==> src/rtl/control_unit.sv <==
// rtl/control_unit.sv - four-phase fetch/decode/execute/writeback sequencer driving an external ALU
// Holds R0..R3, IR, PC and the carry flag; one instruction per FETCH-DECODE-EXECUTE-WRITEBACK pass.
module control_unit #(
  parameter int SIZE = 8,
  parameter int PC_W = 8
) (
  input  logic            CLK,
  input  logic            RST,
  input  logic            run,
  input  logic            instr_valid,
  input  logic [SIZE+7:0] instr_data,
  output logic            instr_ready,
  output logic [PC_W-1:0] pc,
  output logic            alu_CE,
  output logic [2:0]      alu_OP_CODE,
  output logic [SIZE-1:0] alu_left,
  output logic [SIZE-1:0] alu_right,
  output logic            alu_carry_in,
  input  logic [SIZE-1:0] alu_op_out,
  input  logic            alu_carry_out,
  output logic [SIZE-1:0] acc_out,
  output logic            carry_flag
);

  localparam logic [1:0] FETCH     = 2'd0;
  localparam logic [1:0] DECODE    = 2'd1;
  localparam logic [1:0] EXECUTE   = 2'd2;
  localparam logic [1:0] WRITEBACK = 2'd3;

  localparam logic [2:0] OP_ADD = 3'd0;
  localparam logic [2:0] OP_SUB = 3'd1;
  localparam logic [2:0] OP_ST  = 3'd7;

  logic [1:0]      state;
  logic [SIZE+7:0] ir;
  logic [SIZE-1:0] regs [4];
  logic            c;
  logic [SIZE-1:0] res_q;
  logic            carry_q;

  logic [2:0]      opcode;
  logic [1:0]      rs;
  logic            use_carry;
  logic            imm_sel;
  logic [SIZE-1:0] imm;
  logic            unused_reserved;

  assign opcode          = ir[SIZE+7:SIZE+5];
  assign rs              = ir[SIZE+4:SIZE+3];
  assign use_carry       = ir[SIZE+2];
  assign imm_sel         = ir[SIZE+1];
  assign imm             = ir[SIZE-1:0];
  assign unused_reserved = ir[SIZE];

  // Ready is masked by RST so nothing looks accepted while the block is held in reset.
  assign instr_ready = (state == FETCH) && run && !RST;
  assign alu_CE      = (state == EXECUTE);
  assign acc_out     = regs[0];
  assign carry_flag  = c;

  always_ff @(posedge CLK or posedge RST) begin
    if (RST) begin
      state        <= FETCH;
      ir           <= '0;
      pc           <= '0;
      c            <= 1'b0;
      res_q        <= '0;
      carry_q      <= 1'b0;
      alu_OP_CODE  <= '0;
      alu_left     <= '0;
      alu_right    <= '0;
      alu_carry_in <= 1'b0;
      for (int i = 0; i < 4; i++) regs[i] <= '0;
    end else begin
      case (state)
        FETCH: begin
          if (instr_valid && run) begin
            ir    <= instr_data;
            pc    <= pc + PC_W'(1);
            state <= DECODE;
          end
        end
        DECODE: begin
          alu_left     <= regs[0];
          alu_right    <= imm_sel ? imm : regs[rs];
          alu_carry_in <= use_carry & c;
          alu_OP_CODE  <= opcode;
          state        <= EXECUTE;
        end
        EXECUTE: begin
          res_q   <= alu_op_out;
          carry_q <= alu_carry_out;
          state   <= WRITEBACK;
        end
        WRITEBACK: begin
          // ST targets R[rs]; everything else accumulates into R0.
          if (opcode == OP_ST) regs[rs] <= res_q;
          else                 regs[0]  <= res_q;
          if (opcode == OP_ADD || opcode == OP_SUB) c <= carry_q;
          state <= FETCH;
        end
        default: state <= FETCH;
      endcase
    end
  end

endmodule

==> config.mk <==
export PLATFORM = asap7
export DESIGN_NAME = control_unit
export DESIGN_NICKNAME = d
export VERILOG_FILES = /design/src/rtl/control_unit.sv
export SDC_FILE = /design/constraint.sdc
export NUM_CORES = 1
export LEC_CHECK = 0
export CORE_MARGIN = 0.75
export CORE_UTILIZATION = 30
export CORNER = BC
export CTS_CLUSTER_SIZE = 40
export DETAILED_ROUTE_END_ITERATION = 10
export DONT_BUFFER_PORTS = 1
export PLACE_DENSITY = 0.48
export REMOVE_ABC_BUFFERS = 1
export SLEW_MARGIN = 20
export SYNTH_ARGS = -nofsm -noshare
export SYNTH_HDL_FRONTEND = slang
export SYNTH_SLANG_ARGS = --single-unit
export TNS_END_PERCENT = 30
==> constraint.sdc <==
# times in ps, capacitances in fF
create_clock -name CLK -period 770 [get_ports CLK]
set_input_delay 38.5 -clock CLK [delete_from_list [all_inputs] [get_ports CLK]]
set_output_delay 38.5 -clock CLK [all_outputs]
set_load 0.5 [all_outputs]
==> asap7_excerpts/config.mk <==
# From asap7/config.mk (excerpt)
# The design's config.mk overrides what is set with ?=.
export DONT_USE_CELLS          = *x1p*_ASAP7* *xp*_ASAP7*
export DONT_USE_CELLS          += SDF* ICG*
export IO_PLACER_H             ?= M4
export IO_PLACER_V             ?= M5
export PLACE_DENSITY ?= 0.60
export MIN_ROUTING_LAYER       ?= M2
export MIN_CLK_ROUTING_LAYER   ?= M4
export MAX_ROUTING_LAYER       ?= M7
==> asap7_excerpts/tech.lef <==
# From asap7/lef/asap7_tech_1x_201209.lef (excerpt)
LAYER M1
  TYPE ROUTING ;
  DIRECTION VERTICAL ;
  PITCH 0.036 ;
  WIDTH 0.018 ;
END M1
LAYER M2
  TYPE ROUTING ;
  DIRECTION HORIZONTAL ;
  WIDTH 0.018 ;
  PITCH 0.045 0.036 ;
END M2
LAYER M3
  TYPE ROUTING ;
  DIRECTION VERTICAL ;
  PITCH 0.036 ;
  WIDTH 0.018 ;
END M3
LAYER M4
  TYPE ROUTING ;
  DIRECTION HORIZONTAL ;
  PITCH 0.048 ;
  WIDTH 0.024 ;
END M4
LAYER M5
  TYPE ROUTING ;
  DIRECTION VERTICAL ;
  PITCH 0.048 ;
  WIDTH 0.024 ;
END M5
LAYER M6
  TYPE ROUTING ;
  DIRECTION HORIZONTAL ;
  PITCH 0.064 ;
  WIDTH 0.032 ;
END M6
LAYER M7
  TYPE ROUTING ;
  DIRECTION VERTICAL ;
  PITCH 0.064 ;
  WIDTH 0.032 ;
  TYPE ROUTING ;
  DIRECTION VERTICAL ;
END M7
# From asap7/lef/asap7sc7p5t_28_R_1x_220121a.lef (excerpt)
SITE asap7sc7p5t
  CLASS CORE ;
  SIZE 0.054 BY 0.270 ;
END asap7sc7p5t
==> asap7_excerpts/setRC.tcl <==
# From asap7/setRC.tcl (excerpt)
# Resistance in kohm and capacitance in fF, per um of wire. Final timing uses extracted values instead.
set_layer_rc -layer M2 -resistance 4.62311E-02 -capacitance 1.84542E-01
set_layer_rc -layer M3 -resistance 3.63251E-02 -capacitance 1.53955E-01
set_layer_rc -layer M4 -resistance 2.03083E-02 -capacitance 1.89434E-01
set_layer_rc -layer M5 -resistance 1.93005E-02 -capacitance 1.71593E-01
set_layer_rc -layer M6 -resistance 1.18619E-02 -capacitance 1.76146E-01
set_layer_rc -layer M7 -resistance 1.25311E-02 -capacitance 1.47030E-01
set_wire_rc -signal -resistance 3.23151E-02 -capacitance 1.73323E-01
set_wire_rc -clock -resistance 5.13971E-02 -capacitance 1.44549E-01
==> asap7_excerpts/cells.lib <==
/* Excerpt of the cell library that the flow read, with its values unchanged. Cells: for some kinds
   of gate, the type with the most instances after synthesis of the first run. It also covers part
   of the worst setup path after layout of the first run. Delay tables are given for some arcs of
   that path. Further tables are examples, with their first few index points only. All files have
   the units and conditions of the first. Other cells, attributes and tables are omitted. */
/* asap7/lib/NLDM/asap7sc7p5t_INVBUF_RVT_FF_nldm_220122.lib.gz */
library (asap7sc7p5t_INVBUF_RVT_FF_nldm_211120) {
  delay_model : table_lookup;
  capacitive_load_unit (1,ff);
  leakage_power_unit : "1pW";
  time_unit : "1ps";
  voltage_unit : "1V";
  nom_temperature : 0;
  nom_voltage : 0.77;
  operating_conditions (PVT_0P77V_0C) {
    process : 1;
    temperature : 0;
    voltage : 0.77;
  }
  cell (INVx1_ASAP7_75t_R) {
    area : 0.04374;
    leakage_power () {
      value : 32.6162;
    }
    pin (Y) {
      direction : output;
      function : "!A";
      max_capacitance : 46.08;
    }
    pin (A) {
      direction : input;
      capacitance : 0.683716;
    }
  }
}
/* asap7/lib/NLDM/asap7sc7p5t_OA_RVT_FF_nldm_211120.lib.gz */
library (asap7sc7p5t_OA_RVT_FF_nldm_211120) {
  power_lut_template (power_template_7x7_x1) {
    variable_1 : input_transition_time;
    variable_2 : total_output_net_capacitance;
  }
  cell (OA21x2_ASAP7_75t_R) {
    area : 0.10206;
    leakage_power () {
      value : 118.393;
    }
    pin (Y) {
      direction : output;
      function : "(A1 * B) + (A2 * B)";
      max_capacitance : 92.16;
      internal_power () {
        related_pin : "B";
        when : "(!A1 * A2)";
        rise_power (power_template_7x7_x1) {
          index_1 ("5, 10");
          index_2 ("1.44, 2.88, 5.76");
          values ( \
            "0.2211, 0.231332, 0.242734", \
            "0.215092, 0.224645, 0.236653" \
          );
        }
      }
    }
    pin (A1) {
      direction : input;
      capacitance : 0.618357;
    }
    pin (A2) {
      direction : input;
      capacitance : 0.64849;
    }
    pin (B) {
      direction : input;
      capacitance : 0.636321;
    }
  }
}
/* asap7/lib/NLDM/asap7sc7p5t_SIMPLE_RVT_FF_nldm_211120.lib.gz */
library (asap7sc7p5t_SIMPLE_RVT_FF_nldm_250407) {
  lu_table_template (delay_template_7x7) {
    variable_1 : input_net_transition;
    variable_2 : total_output_net_capacitance;
  }
  cell (NAND2x1_ASAP7_75t_R) {
    area : 0.08748;
    cell_leakage_power : 73.0228;
    leakage_power () {
      value : 73.0228;
    }
    pin (Y) {
      direction : output;
      function : "(!A) + (!B)";
      max_capacitance : 46.08;
    }
    pin (A) {
      direction : input;
      capacitance : 1.07898;
    }
    pin (B) {
      direction : input;
      capacitance : 1.08055;
    }
  }
  cell (OR4x1_ASAP7_75t_R) {
    area : 0.10206;
    pin (Y) {
      direction : output;
      function : "(A) + (B) + (C) + (D)";
      max_capacitance : 46.08;
      timing () {
        related_pin : "D";
        timing_sense : positive_unate;
        timing_type : combinational;
        cell_fall (delay_template_7x7) {
          index_1 ("5, 10, 20, 40, 80, 160, 320");
          index_2 ("0.72, 1.44, 2.88, 5.76, 11.52, 23.04, 46.08");
          values ( \
            "25.4774, 28.3551, 33.0621, 40.9857, 55.1036, 82.0395, 135.341", \
            "26.2724, 29.148, 33.85, 41.7729, 55.8902, 82.8226, 136.125", \
            "27.7786, 30.6621, 35.3639, 43.2724, 57.4055, 84.3501, 137.654", \
            "30.1552, 33.0999, 37.8695, 45.8455, 59.9948, 86.9274, 140.229", \
            "33.5614, 36.5843, 41.473, 49.6212, 63.9987, 91.0379, 144.367", \
            "39.403, 42.5948, 47.7187, 56.1561, 70.6351, 97.8213, 151.307", \
            "50.4451, 53.9127, 59.4377, 68.282, 83.3181, 110.779, 164.325" \
          );
        }
      }
    }
    pin (A) {
      direction : input;
      capacitance : 0.65693;
    }
    pin (B) {
      direction : input;
      capacitance : 0.613645;
    }
    pin (C) {
      direction : input;
      capacitance : 0.612334;
    }
    pin (D) {
      direction : input;
      capacitance : 0.630443;
    }
  }
  cell (XNOR2x2_ASAP7_75t_R) {
    area : 0.16038;
    pin (Y) {
      direction : output;
      function : "(A * B) + (!A * !B)";
      max_capacitance : 92.16;
      timing () {
        related_pin : "B";
        timing_sense : non_unate;
        timing_type : combinational;
        cell_rise (delay_template_7x7) {
          index_1 ("5, 10, 20, 40, 80, 160, 320");
          index_2 ("1.44, 2.88, 5.76, 11.52, 23.04, 46.08, 92.16");
          values ( \
            "20.2804, 22.5535, 26.6155, 34.3538, 49.5949, 79.9903, 140.713", \
            "21.748, 24.0141, 28.081, 35.8203, 51.0566, 81.4498, 142.173", \
            "24.3823, 26.647, 30.717, 38.4573, 53.7024, 84.1071, 144.818", \
            "27.984, 30.251, 34.3231, 42.0639, 57.2969, 87.6904, 148.423", \
            "33.1852, 35.4639, 39.5367, 47.2814, 62.5536, 92.9038, 153.617", \
            "40.6356, 42.9341, 47.0218, 54.7773, 70.0252, 100.459, 161.107", \
            "51.6216, 53.9281, 58.0407, 65.8239, 81.1063, 111.496, 172.279" \
          );
        }
      }
    }
    pin (A) {
      direction : input;
      capacitance : 1.08224;
    }
    pin (B) {
      direction : input;
      capacitance : 1.01434;
    }
  }
}
/* asap7/lib/NLDM/asap7sc7p5t_SEQ_RVT_FF_nldm_220123.lib */
library (asap7sc7p5t_SEQ_RVT_FF_nldm_220123) {
  lu_table_template (delay_template_7x7) {
    variable_1 : input_net_transition;
    variable_2 : total_output_net_capacitance;
  }
  power_lut_template (passive_power_template_7x1) {
    variable_1 : input_transition_time;
  }
  cell (DFFASRHQNx1_ASAP7_75t_R) {
    area : 0.37908;
    leakage_power () {
      value : 190.671;
    }
    pin (QN) {
      direction : output;
      function : "IQN";
      max_capacitance : 46.08;
      timing () {
        related_pin : "CLK";
        timing_sense : non_unate;
        timing_type : rising_edge;
        cell_rise (delay_template_7x7) {
          index_1 ("5, 10, 20, 40, 80, 160, 320");
          index_2 ("0.72, 1.44, 2.88, 5.76, 11.52, 23.04, 46.08");
          values ( \
            "36.9439, 40.4758, 46.3054, 55.9834, 72.4464, 103.23, 163.707", \
            "38.459, 42.001, 47.8334, 57.5094, 74.0094, 104.727, 165.441", \
            "41.1668, 44.7092, 50.5411, 60.2201, 76.7139, 107.432, 168.159", \
            "45.1073, 48.6359, 54.4694, 64.1477, 80.6348, 111.372, 172.001", \
            "50.24, 53.786, 59.6159, 69.2883, 85.7843, 116.456, 177.253", \
            "56.9003, 60.432, 66.263, 75.9417, 92.3965, 123.158, 183.723", \
            "64.9872, 68.507, 74.3301, 83.9773, 100.474, 131.281, 191.669" \
          );
        }
      }
    }
    pin (CLK) {
      direction : input;
      capacitance : 0.503152;
      internal_power () {
        when : "(!D * !RESETN * !SETN * !QN)";
        rise_power (passive_power_template_7x1) {
          index_1 ("5, 10");
          values ( \
            "0.3345, 0.32966" \
          );
        }
      }
    }
    pin (D) {
      direction : input;
      capacitance : 0.623429;
    }
    pin (RESETN) {
      direction : input;
      capacitance : 0.802909;
    }
    pin (SETN) {
      direction : input;
      capacitance : 1.16446;
    }
    ff (IQN,IQNN) {
      clear : "!SETN";
      clocked_on : "CLK";
      next_state : "!D";
      preset : "!RESETN";
    }
  }
}
# Use of the excerpt's cells after synthesis of the first run
# cell_type count area_um2
set synth_cells_by_type {}
lappend synth_cells_by_type {DFFASRHQNx1 87 32.980}
lappend synth_cells_by_type {INVx1 72 3.149}
lappend synth_cells_by_type {OA21x2 69 7.042}
lappend synth_cells_by_type {NAND2x1 64 5.599}
lappend synth_cells_by_type {XNOR2x2 7 1.123}
lappend synth_cells_by_type {OR4x1 4 0.408}
lappend synth_cells_by_type {{other types (20)} 118 11.445}
lappend synth_cells_by_type {total 421 61.746}

# Worst setup path after layout of the first run, arc by arc
# With extracted wires. A load is pins plus wire; the timer also models wire resistance, so a delay can differ from the table's value at that load.
dict set report layout_path_start {
  path_type {reg-to-reg}
  launch_clk_at_ps 48.3
}
# cell_type arc edge_in_out wire_delay_in_ps input_transition_ps output_load_fF cell_delay_ps t_out_ps
set layout_arcs {}
lappend layout_arcs {DFFASRHQNx1 {CLK -> QN} {rise -> rise} 0.0 19.9 20.82 99.4 147.7}
lappend layout_arcs {INVx1 {A -> Y} {rise -> fall} 2.3 137.7 5.33 40.7 190.6}
lappend layout_arcs {OR3x1 {B -> Y} {fall -> fall} 0.3 56.0 35.58 108.0 298.9}
lappend layout_arcs {OR4x1 {D -> Y} {fall -> fall} 1.9 193.7 1.23 44.0 344.7}
lappend layout_arcs {XNOR2x2 {B -> Y} {fall -> rise} 0.1 14.9 0.81 22.0 366.9}
dict set report layout_path_end {
  t_arrival_ps 367.0
  t_required_ps 808.1
  slack_ps 441.1
}

==> out/summary.txt, run 1 <==
status: finished, final reports clean
ANT nets after route: 0
FP Rows: 52
Clock Sinks: 87
fin. max-slew vios: 0
synth warn: 1
crit-path max FO: 34
Mapped Cells: 421
I/O Pins: 68
Seq pwr share: 46.0%
H-tree depth: 3
post-synth top area share: 53.4%
IO buf count: 0
cts bufs inserted: 9
Setup TNS: 0 ps
Max Cap Viol: 0
Worst-Margin Slew: 229 ps
Max Fclk: 3040 MHz
Initial Util: 30.7%
Final Hold Fails: 0
Die H: 15.8 um
Vias: 4081
Clk Latency, worst-skew pair: 49 ps
first-pass GRT wire length: 2.01 mm
Clock Skews: 3.52 ps
Crit. End Element: flop
crit path DAT: 367 ps
fin area: 71.2 sq um
largest area contributor in the netlist: DFFASRHQNx1
Slew headroom: 28.6%
CTS tree: built
Clk pwr share: 13.4%
fraction of layout cells with a size suffix above 1: 31.5%
cts hold-fix bufs: 27
DR DRC count: 0
DRT iter0 DRCs: 112
R2R cell count: 4
power per cell area: 11300 mW/mm^2
sequential cell area fraction in the yosys report: 53.4%
Final setup viols: 0
GR Overflow Total: 0
kind of critical path: flop to flop
switching share of total power: 36.0%
area of the mapped netlist: 61.7 sq um
ant diodes: 0
vias in the first global route: 3682
drt first pass iters: 4
drt wl/cell: 2.05 um
slowest stage delay, CP: 108 ps
clk buf depth: 2
Int Pwr: 0.514 mW
dpl cell area: 65.8 sq um
asr flop ratio synth: 100%
Die ar.: 251 sq um
Switch Pwr: 0.289 mW
CTS clk-pin slew, worst paths: 20 ps
Unique masters post-synth: 26
Core Region: 201 sq um
Chip Width: 15.8 um
mean area per synthesized cell: 0.147 sq um
GP Congestion: 0.531
largest net degree at the start of global routing: 65
post-layout minimum cycle time: 329 ps
DP HPWL: 848 um
Pleak: 31.4 nW
CP Cell Sequence: INVx1, OR3x1, OR4x1, XNOR2x2
ys flop type: DFFASRHQNx1
Nets: 567
Tot GR Track Use: 6.62%
period utilization: 42.7%
CTS root buf: BUFx4
Routed WL: 1.33 mm
hold path cells: 2
VDD IR max: 0.00203 V
RSZ-0062 raised after global routing: no
Worst setup SP type: flop
PostCTS Resize Cnt: 0
P&R area growth vs syn: 15.2%
DR vias/cell: 6.31
Yosys reg bits: 87
top post-synthesis cells by area: DFFASRHQNx1 53%, OA21x2 11%, NAND2x1 9.1%, INVx1 5.1%, OR3x1 3.4%
Data required, critical path: 808 ps
setup bufs post-CTS: 0
Hold Path Class: primary input to flop
CP max-delay cell: OR3x1
Gate power share: 40.5%
-- metal layers --
| layer | global-route usage, % | share of wire, % | routed length, um | up-vias |
|---|---|---|---|---|
| M1 | - | - | - | 1490 |
| M2 | 15.7 | 42 | 556 | 2337 |
| M3 | 12.8 | 48 | 640 | 207 |
| M4 | 2.44 | 7.7 | 102 | 47 |
| M5 | 1.56 | 1.9 | 25 | 0 |
| M6 | 0 | 0 | 0 | 0 |
| M7 | 0 | 0 | 0 | - |
-- kinds of logic after synthesis --
group,share of synthesized area (%)
other,0.0708
flip-flops,53.4
XOR/XNOR,1.82
buffers and inverters,9.87
AO/OA/AOI/OAI,17.2
AND/OR/NAND/NOR,17.6
-- critical path: cells and delay by family (launching register included) --
kind,cells,cell delay (ps)
buf+inv,1,41
simple gates,2,152
flops,1,99
xor+xnor,1,22
-- power groups by stage --
stage / logic, mW / clock network [mW] / registers, mW
2_1_floorplan: 0.283 / 0 / 0.364
3_3_place_gp: 0.319 / 0 / 0.375
3_5_place_dp: 0.321 / 0 / 0.375
4_1_cts: 0.326 / 0.110 / 0.370
5_1_grt: 0.344 / 0.115 / 0.376
6_report: 0.326 / 0.108 / 0.370
-- metrics by stage --
step / util (%) / setup slack (ps) / hold WS [ps] / instances / power [mW]
CTS: 34.6 / 440 / 0.147 / 624 / 0.806
detailed placement: 32.7 / 442 / 38.7 / 581 / 0.696
global placement: 32.7 / 443 / 38.0 / 581 / 0.694
finish: 35.4 / 441 / 2.89 / 647 / 0.804
global route: 35.4 / 426 / 0.0348 / 647 / 0.835
floorplan: - / 465 / 36.9 / 476 / 0.647
-- cells in the final DEF (no fill, tap or decap) --
master / instances
INVx3: 1
INVx2: 2
XNOR2x2: 7
BUFx2: 52
AND3x1: 7
OA21x2: 69
DFFASRHQNx1: 87
AO22x1: 2
NAND2x1: 64
OAI21x1: 3
AO21x1: 10
INVx1: 71
NOR2x1: 1
OR2x2: 1
AND4x2: 2
OR3x1: 24
INVx4: 1
NOR3x1: 1
OR5x1: 6
AND2x2: 9
OR4x1: 4
TIEHIx1: 87
BUFx3: 1
AOI21x1: 4
BUFx4: 9
BUFx8: 3
AND4x1: 1
OA211x2: 14
-- cell usage after synthesis (6+ instances only) --
master / count
INVx1: 72
AND2x2: 9
OA211x2: 14
NAND2x1: 64
OR5x1: 6
BUFx2: 24
OA21x2: 69
OR3x1: 24
AO21x1: 10
DFFASRHQNx1: 87
XNOR2x2: 7
AND3x1: 7
-- sequential cells by signal (all words and copies together), names as in the netlist, 2 cells and up --
name         cells
regs            24
ir              15
acc_out          8
alu_left         8
alu_right        8
pc               8
res_q            8
alu_OP_CODE      3
state            2
-- area by class of cell --
cell class / count / area (sq um)
multi-input combinational: 229 / 22.6
sequential: 87 / 33.0
clock buffer: 14 / 1.59
inverter: 73 / 3.22
timing repair buffer: 51 / 3.73
tap: 104 / 3.03
tie: 87 / 3.81
clock inverter: 2 / 0.160
fill: 1016 / 130
-- worst paths after layout --
| path | from | end | slack, ps |
|---|---|---|---|
| max in group asynchronous | RST | res_q[5]$_DFFE_PP0P_ | 649 |
| worst max-delay path | state[0]$_DFFE_PP0P_ | pc[3]$_DFFE_PP0P_ | 441 |
| min in group asynchronous | RST | pc[7]$_DFFE_PP0P_ | 14 |
| worst min register to register | alu_carry_in$_DFFE_PP0P_ | alu_carry_in$_DFFE_PP0P_ | 38 |
| worst min-delay path | instr_data[0] | ir[0]$_DFFE_PP0P_ | 3 |
| worst max register to register | state[0]$_DFFE_PP0P_ | pc[3]$_DFFE_PP0P_ | 441 |
(Power assumes the default switching activity.)
==> inputs of run 2 (changes only) <==
- clock period: 770 -> 319 ps (I/O delays scaled with it)
==> out/summary.txt, run 2 (synthesized netlist as in run 1, its figures left out) <==
first-pass GRT wire length: 2.04 mm (+1.9%)
GRT M2 Usage: 15.8% (+0.14 points)
vias in the first global route: 3990 (+8.4%)
final worst slack: 49.3 ps (-392 ps)
M4 Track Usage GR: 2.30% (-0.14 points)
Max Cap Viol: 0 (unchanged)
fin. max-slew vios: 0 (unchanged)
drt wl/cell: 1.97 um (-4.0%)
Clock Skews: 3.03 ps (-0.493 ps)
crit-path max FO: 19 (-44%)
DR vias/cell: 6.13 (-2.8%)
GP Congestion: 0.541 (+1.9%)
fin area: 73.6 sq um (+3.4%)
Worst-Margin Slew: 137 ps (-91.4 ps)
Setup crit start: state[0]$_DFFE_PP0P_
critical path endpoint: ir[2]$_DFFE_PP0P_
Vias: 4156 (+1.8%)
Slew headroom: 57.1% (+29 points)
DR DRC count: 0 (unchanged)
M3 Use GR: 13.2% (+0.45 points)
Die ar.: 251 sq um (unchanged)
Crit. End Element: flop
CTS tree: built
fraction of layout cells with a size suffix above 1: 35.2% (+3.7 points)
P&R area growth vs syn: 19.2%
DRT iter0 DRCs: 67 (-40%)
I/O Pins: 68 (unchanged)
Final setup viols: 0 (unchanged)
biggest regs: regs: 24 flops, ir: 15 flops
CP Cell Sequence: INVx1, OR3x1, BUFx6f, NAND2x1, OA21x2, BUFx2
dpl cells: 586 (+0.86%)
clk buf depth: 2 (unchanged)
FP Rows: 52 (unchanged)
flip-flop count of the largest register after layout: 24 (unchanged)
Hold WS: -0.860 ps (-3.75 ps)
power per cell area: 27300 mW/mm^2 (+140%)
Setup TNS: 0 ps (unchanged)
DP HPWL: 866 um (+2.1%)
largest net degree at the start of global routing: 89 (+37%)
dpl cell area: 66.3 sq um (+0.84%)
RR Endpoint: ir[2]$_DFFE_PP0P_
filler instances: 1024 (+0.79%)
Pleak: 33.4 nW (+6.2%)
Final Hold Fails: 1 (+1)
kind of critical path: flop to flop
crit path DAT: 304 ps (-63 ps)
CP max-delay cell: DFFASRHQNx1
GRT busiest layer: M2
H-tree depth: 3 (unchanged)
slowest stage delay, CP: 74 ps (-34 ps)
Power Total: 2.01 mW (+150%)
Hold Path Class: primary input to asynchronous set/reset pin
Max Fclk: 3710 MHz (+22%)
CTS root buf: BUFx4
post-layout minimum cycle time: 270 ps (-59.2 ps)
Largest Register: regs
worst r2r src: state[0]$_DFFE_PP0P_
dpl ws: 66.3 ps (-376 ps)
Tot GR Track Use: 6.73% (+0.11 points)
ant diodes: 0 (unchanged)
cts bufs inserted: 9 (unchanged)
Clock Sinks: 87 (unchanged)
ANT nets after route: 0 (unchanged)
Die H: 15.8 um (unchanged)
Nets: 600 (+5.8%)
minimum setup slack among reg-to-reg paths: 49 ps (-392 ps)
Data required, critical path: 353 ps (-455 ps)
Worst setup SP type: flop
R2R cell count: 6 (+2)
GR Overflow Total: 0 (unchanged)
Routed WL: 1.33 mm (+0.60%)
Clk Latency, worst-skew pair: 48 ps (about the same)
Core Region: 201 sq um (unchanged)
Initial Util: 30.7% (unchanged)
IO buf count: 0 (unchanged)
most frequent cells in the layout: 87 x DFFASRHQNx1, 87 x TIEHIx1, 81 x BUFx2, 71 x INVx1, 69 x OA21x2
drt first pass iters: 3 (-1)
Chip Width: 15.8 um (unchanged)
RSZ-0062 raised after global routing: no
period utilization: 84.6% (+42 points)
status: finished with violations
VDD IR max: 0.00511 V (+150%)
failing checks: negative hold slack
Final Non-Filler Cells: 678 (+4.8%)
CTS clk-pin slew, worst paths: 19 ps (about the same)
[run 2: worst min-delay path by stage]
stage | from | to | slack, ps
after global routing | alu_op_out[7] | res_q[7]$_DFFE_PP0P_ | 0.7
after detailed placement | alu_op_out[5] | res_q[5]$_DFFE_PP0P_ | 21
final | RST | pc[3]$_DFFE_PP0P_ | -0.9
after CTS | instr_data[5] | ir[5]$_DFFE_PP0P_ | 1
after floorplan | alu_op_out[0] | res_q[0]$_DFFE_PP0P_ | 21
after global placement | instr_data[4] | ir[4]$_DFFE_PP0P_ | 21
[run 2: area by class of cell]
class                           count  area (sq um)  area share [%]
Sequential cell                    87          33.0            44.8
Tie cell                           87          3.81            5.17
Multi-Input combinational cell    229          22.6            30.7
Timing Repair Buffer               84          6.33            8.60
Clock buffer                       14          1.60            2.18
Tap cell                          104          3.03            4.12
Inverter                           73          3.22            4.38
[run 2: stage by stage]
stage / hold slack [ps] / util (%)
final: -0.860 / 36.6
after global routing: 0.704 / 36.6
after CTS: 1.32 / 36.6
after detailed placement: 21.0 / 33.0
after global placement: 20.9 / 33.0
after floorplan: 20.8 / -
[run 2: worst max-delay path: cells and delay by family (launching register included)]
kind,cells,cell delay [ps]
AO/OA/AOI/OAI,1,16
flip-flops,1,74
AND/OR/NAND/NOR,2,79
buffers and inverters,3,81
[run 2: per-layer routing]
layer	wire length (um)	share of wire (%)
M7	0	0
M6	0	0
M5	33	2.5
M4	86	6.5
M3	625	47
M2	588	44
[run 2: power breakdown]
group	switching, mW	internal [mW]
combinational	0.419	0.480
clock	0.132	0.122
sequential	0.156	0.704
total	0.707	1.31
[run 2: what timing repair did]
action                                 4_1_cts  5_1_grt
hold buffers                                78        0
endpoints found under the hold margin      112        0
resized for setup                            0        0
setup buffers                                0        0
